File: src/rtl/vtim_pkg.sv
// vtim_pkg: shared 640x480 raster constants (active, totals, sync bounds for vsig) and the vtim flag record
package vtim_pkg;
  localparam int DEF_XWIDTH = 10;
  localparam int DEF_YWIDTH = 10;
  localparam int H_ACT = 640;
  localparam int H_TOT = 800;
  localparam int H_SYNC_START = 656;
  localparam int H_SYNC_END = 752;
  localparam int V_ACT = 480;
  localparam int V_TOT = 525;
  localparam int V_SYNC_START = 490;
  localparam int V_SYNC_END = 492;
  localparam int DEF_PREFETCH = 32;
  typedef struct packed {
    logic act_h;
    logic act_v;
    logic frame_start;
    logic line_end;
    logic fetch_req;
  } vtim_flags_t;
  localparam vtim_flags_t FLAGS_RST = '{act_h: 1'b1, act_v: 1'b1, default: 1'b0};
endpackage

File: src/rtl/vtim_if.sv
// vtim_if: timing bundle; master (vtim) takes Run and drives counters, active flags, strobes, FetchLine; slave is the consumer side
interface vtim_if #(
  parameter int XWIDTH = vtim_pkg::DEF_XWIDTH,
  parameter int YWIDTH = vtim_pkg::DEF_YWIDTH
);
  logic Run;
  logic [XWIDTH-1:0] PixelCnt;
  logic [YWIDTH-1:0] LineCnt;
  logic [YWIDTH-1:0] FetchLine;
  logic IsActHorz;
  logic IsActVert;
  logic FrameStart;
  logic LineEnd;
  logic FetchReq;
  modport master (
    input Run,
    output PixelCnt, LineCnt, IsActHorz, IsActVert, FrameStart, LineEnd, FetchReq, FetchLine
  );
  modport slave (
    output Run,
    input PixelCnt, LineCnt, IsActHorz, IsActVert, FrameStart, LineEnd, FetchReq, FetchLine
  );
endinterface

File: src/rtl/vtim_cnt.sv
// vtim_cnt: wrap counter 0..N-1; ports PixelClk, nReset (sync active-low), en, q (count), nxt (value after this edge), tc (q==N-1)
module vtim_cnt #(
  parameter int W = 10,
  parameter int N = 800
) (
  input  logic         PixelClk,
  input  logic         nReset,
  input  logic         en,
  output logic [W-1:0] q,
  output logic [W-1:0] nxt,
  output logic         tc
);
  localparam logic [W-1:0] LAST = W'(N - 1);
  assign tc = q == LAST;
  assign nxt = !en ? q : tc ? '0 : q + W'(1);
  always_ff @(posedge PixelClk)
    if (!nReset) q <= '0;
    else q <= nxt;
endmodule

File: src/rtl/vtim.sv
// vtim: video timing generator; ports PixelClk, nReset (sync active-low), t (vtim_if.master: Run in; PixelCnt, LineCnt, IsActHorz/Vert, FrameStart, LineEnd, FetchReq, FetchLine out)
module vtim import vtim_pkg::*; #(
  parameter int XWIDTH = DEF_XWIDTH,
  parameter int YWIDTH = DEF_YWIDTH,
  parameter int HACT = H_ACT,
  parameter int HTOT = H_TOT,
  parameter int VACT = V_ACT,
  parameter int VTOT = V_TOT,
  parameter int PREFETCH = DEF_PREFETCH
) (
  input logic    PixelClk,
  input logic    nReset,
  vtim_if.master t
);
  if (!(HACT < HTOT && VACT < VTOT && PREFETCH >= 1 && PREFETCH <= HTOT - HACT &&
        HTOT <= 2 ** XWIDTH && VTOT <= 2 ** YWIDTH)) begin : g_bad_params
    $fatal(1, "vtim: illegal timing parameters");
  end
  localparam logic [XWIDTH-1:0] H_ACT_C = XWIDTH'(HACT);
  localparam logic [XWIDTH-1:0] H_LAST = XWIDTH'(HTOT - 1);
  localparam logic [XWIDTH-1:0] H_PF = XWIDTH'(HTOT - PREFETCH);
  localparam logic [YWIDTH-1:0] V_ACT_C = YWIDTH'(VACT);
  localparam logic [YWIDTH-1:0] V_LAST = YWIDTH'(VTOT - 1);
  logic [XWIDTH-1:0] h_q, h_nxt;
  logic [YWIDTH-1:0] v_q, v_nxt, fl_nxt, fetch_line;
  logic h_tc, v_tc;
  vtim_flags_t f, f_nxt;
  vtim_cnt #(.W(XWIDTH), .N(HTOT)) u_h (
    .PixelClk(PixelClk), .nReset(nReset), .en(t.Run),
    .q(h_q), .nxt(h_nxt), .tc(h_tc)
  );
  vtim_cnt #(.W(YWIDTH), .N(VTOT)) u_v (
    .PixelClk(PixelClk), .nReset(nReset), .en(t.Run && h_tc),
    .q(v_q), .nxt(v_nxt), .tc(v_tc)
  );
  // Flags are computed from the counters' next values so they land in the same cycle as the counts they describe.
  assign fl_nxt = v_nxt == V_LAST ? '0 : v_nxt + YWIDTH'(1);
  always_comb
    f_nxt = '{
      act_h:       h_nxt < H_ACT_C,
      act_v:       v_nxt < V_ACT_C,
      frame_start: t.Run && h_tc && v_tc,
      line_end:    t.Run && h_nxt == H_LAST,
      fetch_req:   t.Run && h_nxt == H_PF && fl_nxt < V_ACT_C
    };
  always_ff @(posedge PixelClk)
    if (!nReset) begin
      f <= FLAGS_RST;
      fetch_line <= '0;
    end else begin
      f <= f_nxt;
      fetch_line <= fl_nxt;
    end
  assign t.PixelCnt = h_q;
  assign t.LineCnt = v_q;
  assign t.IsActHorz = f.act_h;
  assign t.IsActVert = f.act_v;
  assign t.FrameStart = f.frame_start;
  assign t.LineEnd = f.line_end;
  assign t.FetchReq = f.fetch_req;
  assign t.FetchLine = fetch_line;
endmodule
File: src/flat_wrapper.sv
// flat-port wrapper written by rule: the top's interface ports become plain ports
module vtim_flat import vtim_pkg::*;
#(
  parameter int XWIDTH = DEF_XWIDTH,
  parameter int YWIDTH = DEF_YWIDTH,
  parameter int HACT = H_ACT,
  parameter int HTOT = H_TOT,
  parameter int VACT = V_ACT,
  parameter int VTOT = V_TOT,
  parameter int PREFETCH = DEF_PREFETCH
)
  (PixelClk, nReset, t_Run, t_PixelCnt, t_LineCnt, t_IsActHorz, t_IsActVert, t_FrameStart, t_LineEnd, t_FetchReq, t_FetchLine);
  vtim_if #(.XWIDTH(XWIDTH), .YWIDTH(YWIDTH)) t_i ();
  input logic PixelClk;
  input logic nReset;
  input wire logic [$bits(t_i.Run)-1:0] t_Run;
  output wire logic [$bits(t_i.PixelCnt)-1:0] t_PixelCnt;
  output wire logic [$bits(t_i.LineCnt)-1:0] t_LineCnt;
  output wire logic [$bits(t_i.IsActHorz)-1:0] t_IsActHorz;
  output wire logic [$bits(t_i.IsActVert)-1:0] t_IsActVert;
  output wire logic [$bits(t_i.FrameStart)-1:0] t_FrameStart;
  output wire logic [$bits(t_i.LineEnd)-1:0] t_LineEnd;
  output wire logic [$bits(t_i.FetchReq)-1:0] t_FetchReq;
  output wire logic [$bits(t_i.FetchLine)-1:0] t_FetchLine;
  assign t_i.Run = t_Run;
  assign t_PixelCnt = t_i.PixelCnt;
  assign t_LineCnt = t_i.LineCnt;
  assign t_IsActHorz = t_i.IsActHorz;
  assign t_IsActVert = t_i.IsActVert;
  assign t_FrameStart = t_i.FrameStart;
  assign t_LineEnd = t_i.LineEnd;
  assign t_FetchReq = t_i.FetchReq;
  assign t_FetchLine = t_i.FetchLine;
  vtim #(.XWIDTH(XWIDTH), .YWIDTH(YWIDTH), .HACT(HACT), .HTOT(HTOT), .VACT(VACT), .VTOT(VTOT), .PREFETCH(PREFETCH)) u_core (.PixelClk(PixelClk), .nReset(nReset), .t(t_i));
endmodule
File: config.mk
export PLATFORM = asap7
export DESIGN_NAME = vtim_flat
export DESIGN_NICKNAME = d
export VERILOG_FILES = /design/src/rtl/vtim_pkg.sv /design/src/rtl/vtim_if.sv /design/src/rtl/vtim_cnt.sv /design/src/rtl/vtim.sv /design/src/flat_wrapper.sv
export SDC_FILE = /design/constraint.sdc
export NUM_CORES = 1
export LEC_CHECK = 0
export BUFFER_PORTS_ARGS = -buffer_cell BUFx3_ASAP7_75t_R
export CAP_MARGIN = 20
export CORE_ASPECT_RATIO = 0.8
export CORE_MARGIN = 1
export CORE_UTILIZATION = 25
export CORNER = BC
export DETAILED_ROUTE_END_ITERATION = 7
export MAX_ROUTING_LAYER = M5
export PLACE_DENSITY = 0.5
export REMOVE_ABC_BUFFERS = 1
export SYNTH_ARGS = -nofsm -noshare
export SYNTH_HDL_FRONTEND = slang
export SYNTH_SLANG_ARGS = --single-unit
File: constraint.sdc
# times in ps, capacitances in fF
create_clock -name PixelClk -period 320 [get_ports PixelClk]
set_input_delay 32 -clock PixelClk [delete_from_list [all_inputs] [get_ports PixelClk]]
set_output_delay 32 -clock PixelClk [all_outputs]
set_load 2 [all_outputs]
Yosys cells after proc, flatten, opt, wreduce, memory -nomap -nowiden
Cells that the tools add are included.
{"block": "word_totals", "register_bits": 35, "out_inout_bits": 35, "elab_cells": 29}
{"block": "classes", "addsub": 3, "n_lt_le_gt_ge": 3, "n_eq_ne": 5, "mux": 5, "n_reduce_logical": 5}
{"cell": "$eq 10x10->1 const B", "n": 5}
{"cell": "$mux 10", "n": 5}
{"cell": "$add 10x1->10 const B", "n": 3}
{"cell": "$lt 10x9->1 const B", "n": 2}
{"cell": "$lt 10x10->1 const B", "n": 1}
{"cell": "$logic_and 1x1->1", "n": 5}

Depth between registers and ports, before layout
Gate-level depths: netlist (run 1).
{"block": "depth", "word_depth": 7, "mapped_depth": 9, "depth_no_buf": 8}

Cells and area by module
From an unflattened synthesis (run 1), not the netlist that was laid out.
{"block": "hier_totals", "hier_cells": 211, "area_unflattened_um2": 26.798}
{"mod": "vtim", "n_inst": 1, "cells_each": 84, "area_per_inst_um2": 10.818, "seq_area_each_um2": 4.374}
{"mod": "vtim_cnt at u_core.u_v", "n_inst": 1, "cells_each": 63, "area_per_inst_um2": 8.077, "seq_area_each_um2": 2.916}
{"mod": "vtim_cnt at u_core.u_h", "n_inst": 1, "cells_each": 64, "area_per_inst_um2": 7.902, "seq_area_each_um2": 2.916}

Worst setup path before layout (run 1)
OpenSTA, ideal clock, no wires.
{"block": "synth_path", "path_kind": "reg2reg", "start": "register u_core.u_h.q[2]", "end": "register u_core.fetch_line[9], in the netlist u_core.t.FetchLine[9]", "setup_time_ps": 15.0, "arrival_ps": 262.1, "path_slack_ps": 42.9, "path_stages_with_launch": 10, "cell_sequence": "DFFHQNx1 > OR3x1 > OR4x1 > BUFx6f > OA21x2 > OR5x1 > OR2x2 > OR4x1 > XOR2x2 > AND2x2"}
{"block": "synth_via", "elab_chain_cells": 5, "elab_cells_between_ends": 6, "classes_between": "1 x add/sub; 2 x eq/ne; 2 x mux; 1 x reduce/logical"}
{"item": "from (decl)", "line": "vtim_cnt.sv:9", "rtl": "output logic [W-1:0] q,"}
{"item": "from (signal assigned)", "line": "vtim_cnt.sv:18", "rtl": "else q <= nxt;"}
{"item": "$eq 10x10->1 *", "line": "vtim_cnt.sv:14", "rtl": "assign tc = q == LAST;"}
{"item": "$logic_and 1x1->1 *", "line": "vtim.sv:33", "rtl": ".PixelClk(PixelClk), .nReset(nReset), .en(t.Run && h_tc),"}
{"item": "$mux 10 *", "line": "vtim_cnt.sv:15", "rtl": "assign nxt = !en ? q : tc ? '0 : q + W'(1);"}
{"item": "$add 10x1->10 or $eq 10x10->1 (tied branches)", "line": "vtim.sv:37", "rtl": "assign fl_nxt = v_nxt == V_LAST ? '0 : v_nxt + YWIDTH'(1);"}
{"item": "$mux 10 *", "line": "vtim.sv:37"}
{"item": "to (signal assigned)", "line": "vtim.sv:52", "rtl": "fetch_line <= fl_nxt;"}
{"item": "to (decl)", "line": "vtim.sv:25", "rtl": "logic [YWIDTH-1:0] v_q, v_nxt, fl_nxt, fetch_line;"}
Mark *: on every way between the ends. The rest lies on a longest branch, timed or not.
A chain may end at the register's enable or synchronous reset.

Final worst setup path (run 1)
{"block": "layout_path", "start": "register u_core.u_h.q[1]", "end": "register u_core.fetch_line[9], in the netlist u_core.t.FetchLine[9]"}
The elaborated chain is that of the path after synthesis.

==> metrics.cfg, run 1 <==
[routing]
route.detailed.drc = 0
drt_iter0_markers = 30
routed_wl_um = 528
wl_per_cell_um = 1.63
antenna_left = 0
first_pass_iters = 4
dr_total_vias = 1847
post_drt_via_cell_ratio = 5.72

[sta]
setup_viol = 0
max_slew.worst_pin.slew_ps = 54.3
max_freq_ghz = 3.52
finalSetupTns_ps = 0
finalClockSkew_ps = 2.67
maxSlewHeadroom_pct = 83.0
finalMaxSlewViolations = 0
period_share_pct = 88.7
hold_viol = 0
period_needed_ps = 284
rsz0062_at_grt = false

[worst_hold_path]
hold_path_depth = 2
min_from = nReset
holdCritPathClass = in -> reg
worstHoldEndpoint = u_core.u_v.q[8]

[clock_network]
cts.clk_slew.worst_paths_ps = 17
cts_max_level = 2
clk_path_buf_depth = 2
post_cts.repair.setup_buffers = 0
cts_buffers = 5
cts.sinks = 35
cts_resized = 0
clkLatencyLatePin_ps = 41
root_buffer = BUFx4
cts_tree = done
holdBufCountCts = 0

[critical_path]
critPathLaunchType = register
worstPathMaxFanout = 10
worstSetupPathType = reg -> reg
r2r-end = u_core.t.FetchLine[9]
r2r_cells = 8
arrival_ps = 318
r2r_slack_ps = 36
cp.required_ps = 354
r2r_start = u_core.u_h.q[1]
endpoint_kind = register

[placed_design]
hpwlAfterDp_um = 422
post_dp_cell_area_sq_um = 31.3
dp_cells = 315
port_buffers = 37
gp_congestion = 0.595

[synthesis]
yosysWarnings = 1
syn_inst = 215
ys_seq_elements = 35
synth_cell_types = 31
syn_area_sq_um = 26.4
synth_flop_cell = DFFHQNx1
async_reset_ff_share_pct = 0
ys_seq_area_share_pct = 38.7
syn_area_per_cell_sq_um = 0.123

[grt]
overflow = 0
grt_max_degree = 26
grt_pass1_vias = 1780
grt_use_total_pct = 5.82
grt_first_pass_wirelength_um = 855

[cells_and_area]
layout-drive-gt1-share_pct = 38.9
diodes = 0
finalInstanceArea_sq_um = 32.5
multi_input_area_sq_um = 13.7
fin_cells = 323
fin_nets = 259
area_growth_pct = 23.2
fillers = 503
seqCellArea_sq_um = 10.2

[job]
maxCapViolCount = 0

[floorplanning]
rows = 33
num_io_pins = 38
die_w_um = 13.5
die-height_um = 11.2
fp.dieArea_sq_um = 151
start_util_pct = 25.9
coreArea_sq_um = 102

[outcome]
status = completed

[power_and_ir_drop]
vdd_drop_max_mv = 2.50
power_w = 0.000334
cellLeakagePower_nw = 22.6
power.density_nw_per_um2 = 10300

## area by class of cell
| type | count | share of cell area [%] |
|---|---|---|
| inverter | 40 | 5.56 |
| sequential | 35 | 31.4 |
| multi-input combinational | 132 | 42.1 |
| tap | 66 | 5.92 |
| timing repair buffer | 42 | 11.3 |
| clock buffer | 8 | 3.72 |
## synthesized netlist by cell type (all sizes together) (6+ instances only)
| library cell | count | share of area, % |
|---|---|---|
| AND2 | 13 | 4.3 |
| AO21 | 7 | 2.3 |
| AND4 | 6 | 2.4 |
| OR4 | 8 | 3.1 |
| OR3 | 14 | 4.9 |
| XNOR2 | 11 | 6.7 |
| NAND2 | 9 | 3.0 |
| BUF | 8 | 2.6 |
| AND3 | 18 | 6.0 |
| OR2 | 7 | 2.4 |
| OA21 | 7 | 2.7 |
| DFFHQN | 35 | 39 |
| NOR2 | 11 | 3.6 |
| INV | 40 | 6.8 |
## worst max-delay path, stage by stage, from the launching register on
cell	delay [ps]
DFFHQNx1	47
OR3x1	25
OR4x1	45
OA21x2	27
OR5x1	37
OR2x2	20
OR4x1	30
XOR2x2	28
AND2x2	15
## metal layers
metal  global-route usage [%]  routed length, um  vias up
M1                          -                  -      785
M2                       10.8                241      945
M3                       7.84                221       90
M4                       1.76                 44       27
M5                       1.58                 21        0
M6                          -                  0        0
M7                          -                  0        -
## flip-flops by register name, indices dropped and copies added, names as in the netlist
name and flops:
u_core.t.FetchLine 10, u_core.t.FetchReq 1, u_core.t.FrameStart 1, u_core.t.IsActHorz 1
u_core.t.IsActVert 1, u_core.t.LineEnd 1, u_core.u_h.q 10, u_core.u_v.q 10
## worst max path at each step
| stage | startpoint | endpoint | slack, ps | cells past startpoint |
|---|---|---|---|---|
| after floorplan | u_core.u_h.q[2] | u_core.t.FetchLine[9] | 39 | 8 |
| after global placement | u_core.u_h.q[1] | u_core.t.FetchLine[9] | 38 | 8 |
| after detailed placement | u_core.u_h.q[1] | u_core.t.FetchLine[9] | 35 | 8 |
| after CTS | u_core.u_h.q[1] | u_core.t.FetchLine[9] | 38 | 8 |
| after global routing | u_core.u_h.q[1] | u_core.t.FetchLine[9] | 32 | 8 |
| final | u_core.u_h.q[1] | u_core.t.FetchLine[9] | 36 | 8 |
## placed cells by master (no fill, tap or decap), types with 3 or more instances in the layout
master    instances
OA21x2            7
OR2x2             6
NOR2x1           11
AND4x1            5
BUFx4             5
INVx2             4
OR4x1             8
AND3x1           18
DFFHQNx1         35
BUFx3            42
OR5x1             4
XNOR2x2          10
OR3x1            11
BUFx12            3
INVx1            36
XOR2x2            4
AND2x2           13
NAND2x1           9
AO21x1            7
OAI21x1           5
## metrics by stage
| stage | hold slack [ps] | setup slack [ps] | utilization (%) |
|---|---|---|---|
| 2_1_floorplan | 31.5 | 39.3 | - |
| 3_3_place_gp | 48.3 | 37.7 | 30.7 |
| 3_5_place_dp | 46.9 | 35.1 | 30.7 |
| 4_1_cts | 15.4 | 38.4 | 31.9 |
| 5_1_grt | 15.1 | 32.3 | 31.9 |
| 6_report | 14.4 | 36.3 | 31.9 |
## logic make-up (layout without fill, tap and decap cells)
| family | after synthesis | after routing | share of synthesized area (%) |
|---|---|---|---|
| xor+xnor | 15 | 15 | 9.17 |
| buf+inv | 48 | 90 | 9.44 |
| flops | 35 | 35 | 38.7 |
| simple gates | 93 | 93 | 33.0 |
| compound gates | 24 | 24 | 9.77 |
## where the power goes
group          internal (W)  leakage [nW]  switching (W)
combinational    0.00000502          15.9     0.00000591
sequential         0.000166          5.67     0.00000141
clock              0.000100          1.07      0.0000562
Note: power is estimated with default switching activity, not from simulation.
==> run 2: changes to the inputs <==
--- a/config.mk
+++ b/config.mk
@@ -13,8 +13,9 @@
 export CORNER = BC
 export DETAILED_ROUTE_END_ITERATION = 7
 export MAX_ROUTING_LAYER = M5
-export PLACE_DENSITY = 0.5
+export PLACE_DENSITY = 0.42
 export REMOVE_ABC_BUFFERS = 1
+export SLEW_MARGIN = 20
 export SYNTH_ARGS = -nofsm -noshare
 export SYNTH_HDL_FRONTEND = slang
 export SYNTH_SLANG_ARGS = --single-unit
==> run 2 against run 1 <==
Clock skew hardly changed; first-iteration DRC count is 20% higher; wire length up 4.2%; core utilization fell by 0.11 points; clock power about the same; critical path depth did not move; sequential power hardly changed; maximum frequency fell by 1.7%; power down 0.67%; die area stayed put; global-route usage rose by 0.060 points; register-to-register slack got worse by 5 ps.
==> metrics.cfg, run 2 (same netlist as run 1, synthesis figures left out) <==
[cells_and_area]
layout-drive-gt1-share_pct = 38.7
layout_common_cells = 41 x BUFx3, 36 x INVx1, 35 x DFFHQNx1
area_growth_pct = 22.8
fin_nets = 258
diodes = 0
fillers = 489
mostFrequentLayoutCell = BUFx3
finalInstanceArea_sq_um = 32.4

[critical_path]
critical_path_cell_count = 8
crit_path_start = u_core.u_h.q[3]
crit_path_end = u_core.t.FetchLine[9]
r2r_cells = 8
crit_family = simple AND/OR/NAND/NOR gates
worst-path-buf-inv = 0
r2r-end = u_core.t.FetchLine[9]
cp.required_ps = 355
r2r_slack_ps = 31
slowest_stage = DFFHQNx1
worstPathCellList = OR3x1 -> OR4x1 -> OA21x2 -> OR5x1 -> OR2x2 -> OR4x1 -> XOR2x2 -> AND2x2
max_stage_delay_ps = 50
arrival_ps = 324
worstPathMaxFanout = 10
critPathLaunchType = register
crit_top_cell = OR4x1
r2r_start = u_core.u_h.q[3]
endpoint_kind = register
worstSetupPathType = reg -> reg

[routing]
routed_wl_um = 550
post_drt_via_cell_ratio = 5.89
dr_total_vias = 1897
first_pass_iters = 3
route.detailed.drc = 0
antenna_left = 0
wl_per_cell_um = 1.71
drt_iter0_markers = 36

[grt]
grt_use_total_pct = 5.88
overflow = 0
grt_max_degree = 26
grt_pass1_vias = 1741
grt_first_pass_wirelength_um = 853

[sta]
fin_ws_ps = 31.4
max_freq_ghz = 3.47
period_needed_ps = 289
setup_viol = 0
maxSlewHeadroom_pct = 81.8
finalClockSkew_ps = 2.68
rsz0062_at_grt = false
finalSetupTns_ps = 0
max_slew.worst_pin.slew_ps = 58.3
hold_viol = 0
finalMaxSlewViolations = 0
period_share_pct = 90.2

[power_and_ir_drop]
vdd_drop_max_mv = 2.57
power_w = 0.000332
power.density_nw_per_um2 = 10200
cellLeakagePower_nw = 22.4

[outcome]
status = completed

[clock_network]
clkLatencyLatePin_ps = 42
cts.clk_slew.worst_paths_ps = 18
cts.sinks = 35
post_cts.repair.setup_buffers = 0
cts_resized = 0
root_buffer = BUFx4
holdBufCountCts = 0
cts_tree = done
clk_path_buf_depth = 2
cts_max_level = 2
cts_buffers = 5

[floorplanning]
num_io_pins = 38
start_util_pct = 25.9
rows = 33
fp.dieArea_sq_um = 151
coreArea_sq_um = 102
die-height_um = 11.2
die_w_um = 13.5

[placed_design]
dp_slack_ps = 29.0
post_dp_cell_area_sq_um = 31.2
hpwlAfterDp_um = 418
port_buffers = 37
gp_congestion = 0.562

[job]
maxCapViolCount = 0

[worst_hold_path]
holdCritPathClass = in -> reg

==> run 2: cell count changes in the layout (fill, tap and decap cells not counted) <==
cell    delta
BUFx24     +1
BUFx3      -1
BUFx12     -3
BUFx4f     +2
==> run 2: power breakdown <==
part,internal [W],total [W],switching (W)
logic,0.00000502,0.0000111,0.00000605
clock network,0.0000939,0.000154,0.0000603
registers,0.000166,0.000167,0.00000142
==> run 2: metrics by stage <==
step | utilization, % | hold WS, ps | std cells
after floorplan | - | 31.5 | 207
after global placement | 30.6 | 48.1 | 314
after detailed placement | 30.6 | 47.0 | 314
after CTS | 31.8 | 14.7 | 322
after global routing | 31.8 | 15.2 | 322
final | 31.8 | 16.2 | 322
==> run 2: worst min-delay path by stage <==
stage                               start                     to  slack, ps  cells after the start
after floorplan                    nReset  u_core.t.FetchLine[0]         31                      1
after global placement    u_core.u_h.q[9]     u_core.t.IsActHorz         48                      2
after detailed placement  u_core.u_h.q[9]     u_core.t.IsActHorz         47                      2
after CTS                           t_Run       u_core.t.LineEnd         15                      3
after global routing                t_Run       u_core.t.LineEnd         15                      3
final                              nReset        u_core.u_v.q[8]         16                      2
==> run 2: routing by layer <==
| metal | track usage [%] | wire length [um] | vias up |
|---|---|---|---|
| M3 | 7.68 | 235 | 100 |
| M1 | - | - | 783 |
| M7 | - | 0 | - |
| M2 | 11.0 | 248 | 980 |
| M6 | - | 0 | 0 |
| M5 | 1.94 | 24 | 0 |
| M4 | 1.65 | 41 | 34 |
==> run 2: area by class of cell <==
class,instances,area [sq um],share of cell area [%]
multi-input cells,132,13.7,42.3
repair buffers,41,3.59,11.1
well taps,66,1.92,5.94
clock buffers,8,1.18,3.64
inverters,40,1.81,5.58
flip-flops and latches,35,10.2,31.5
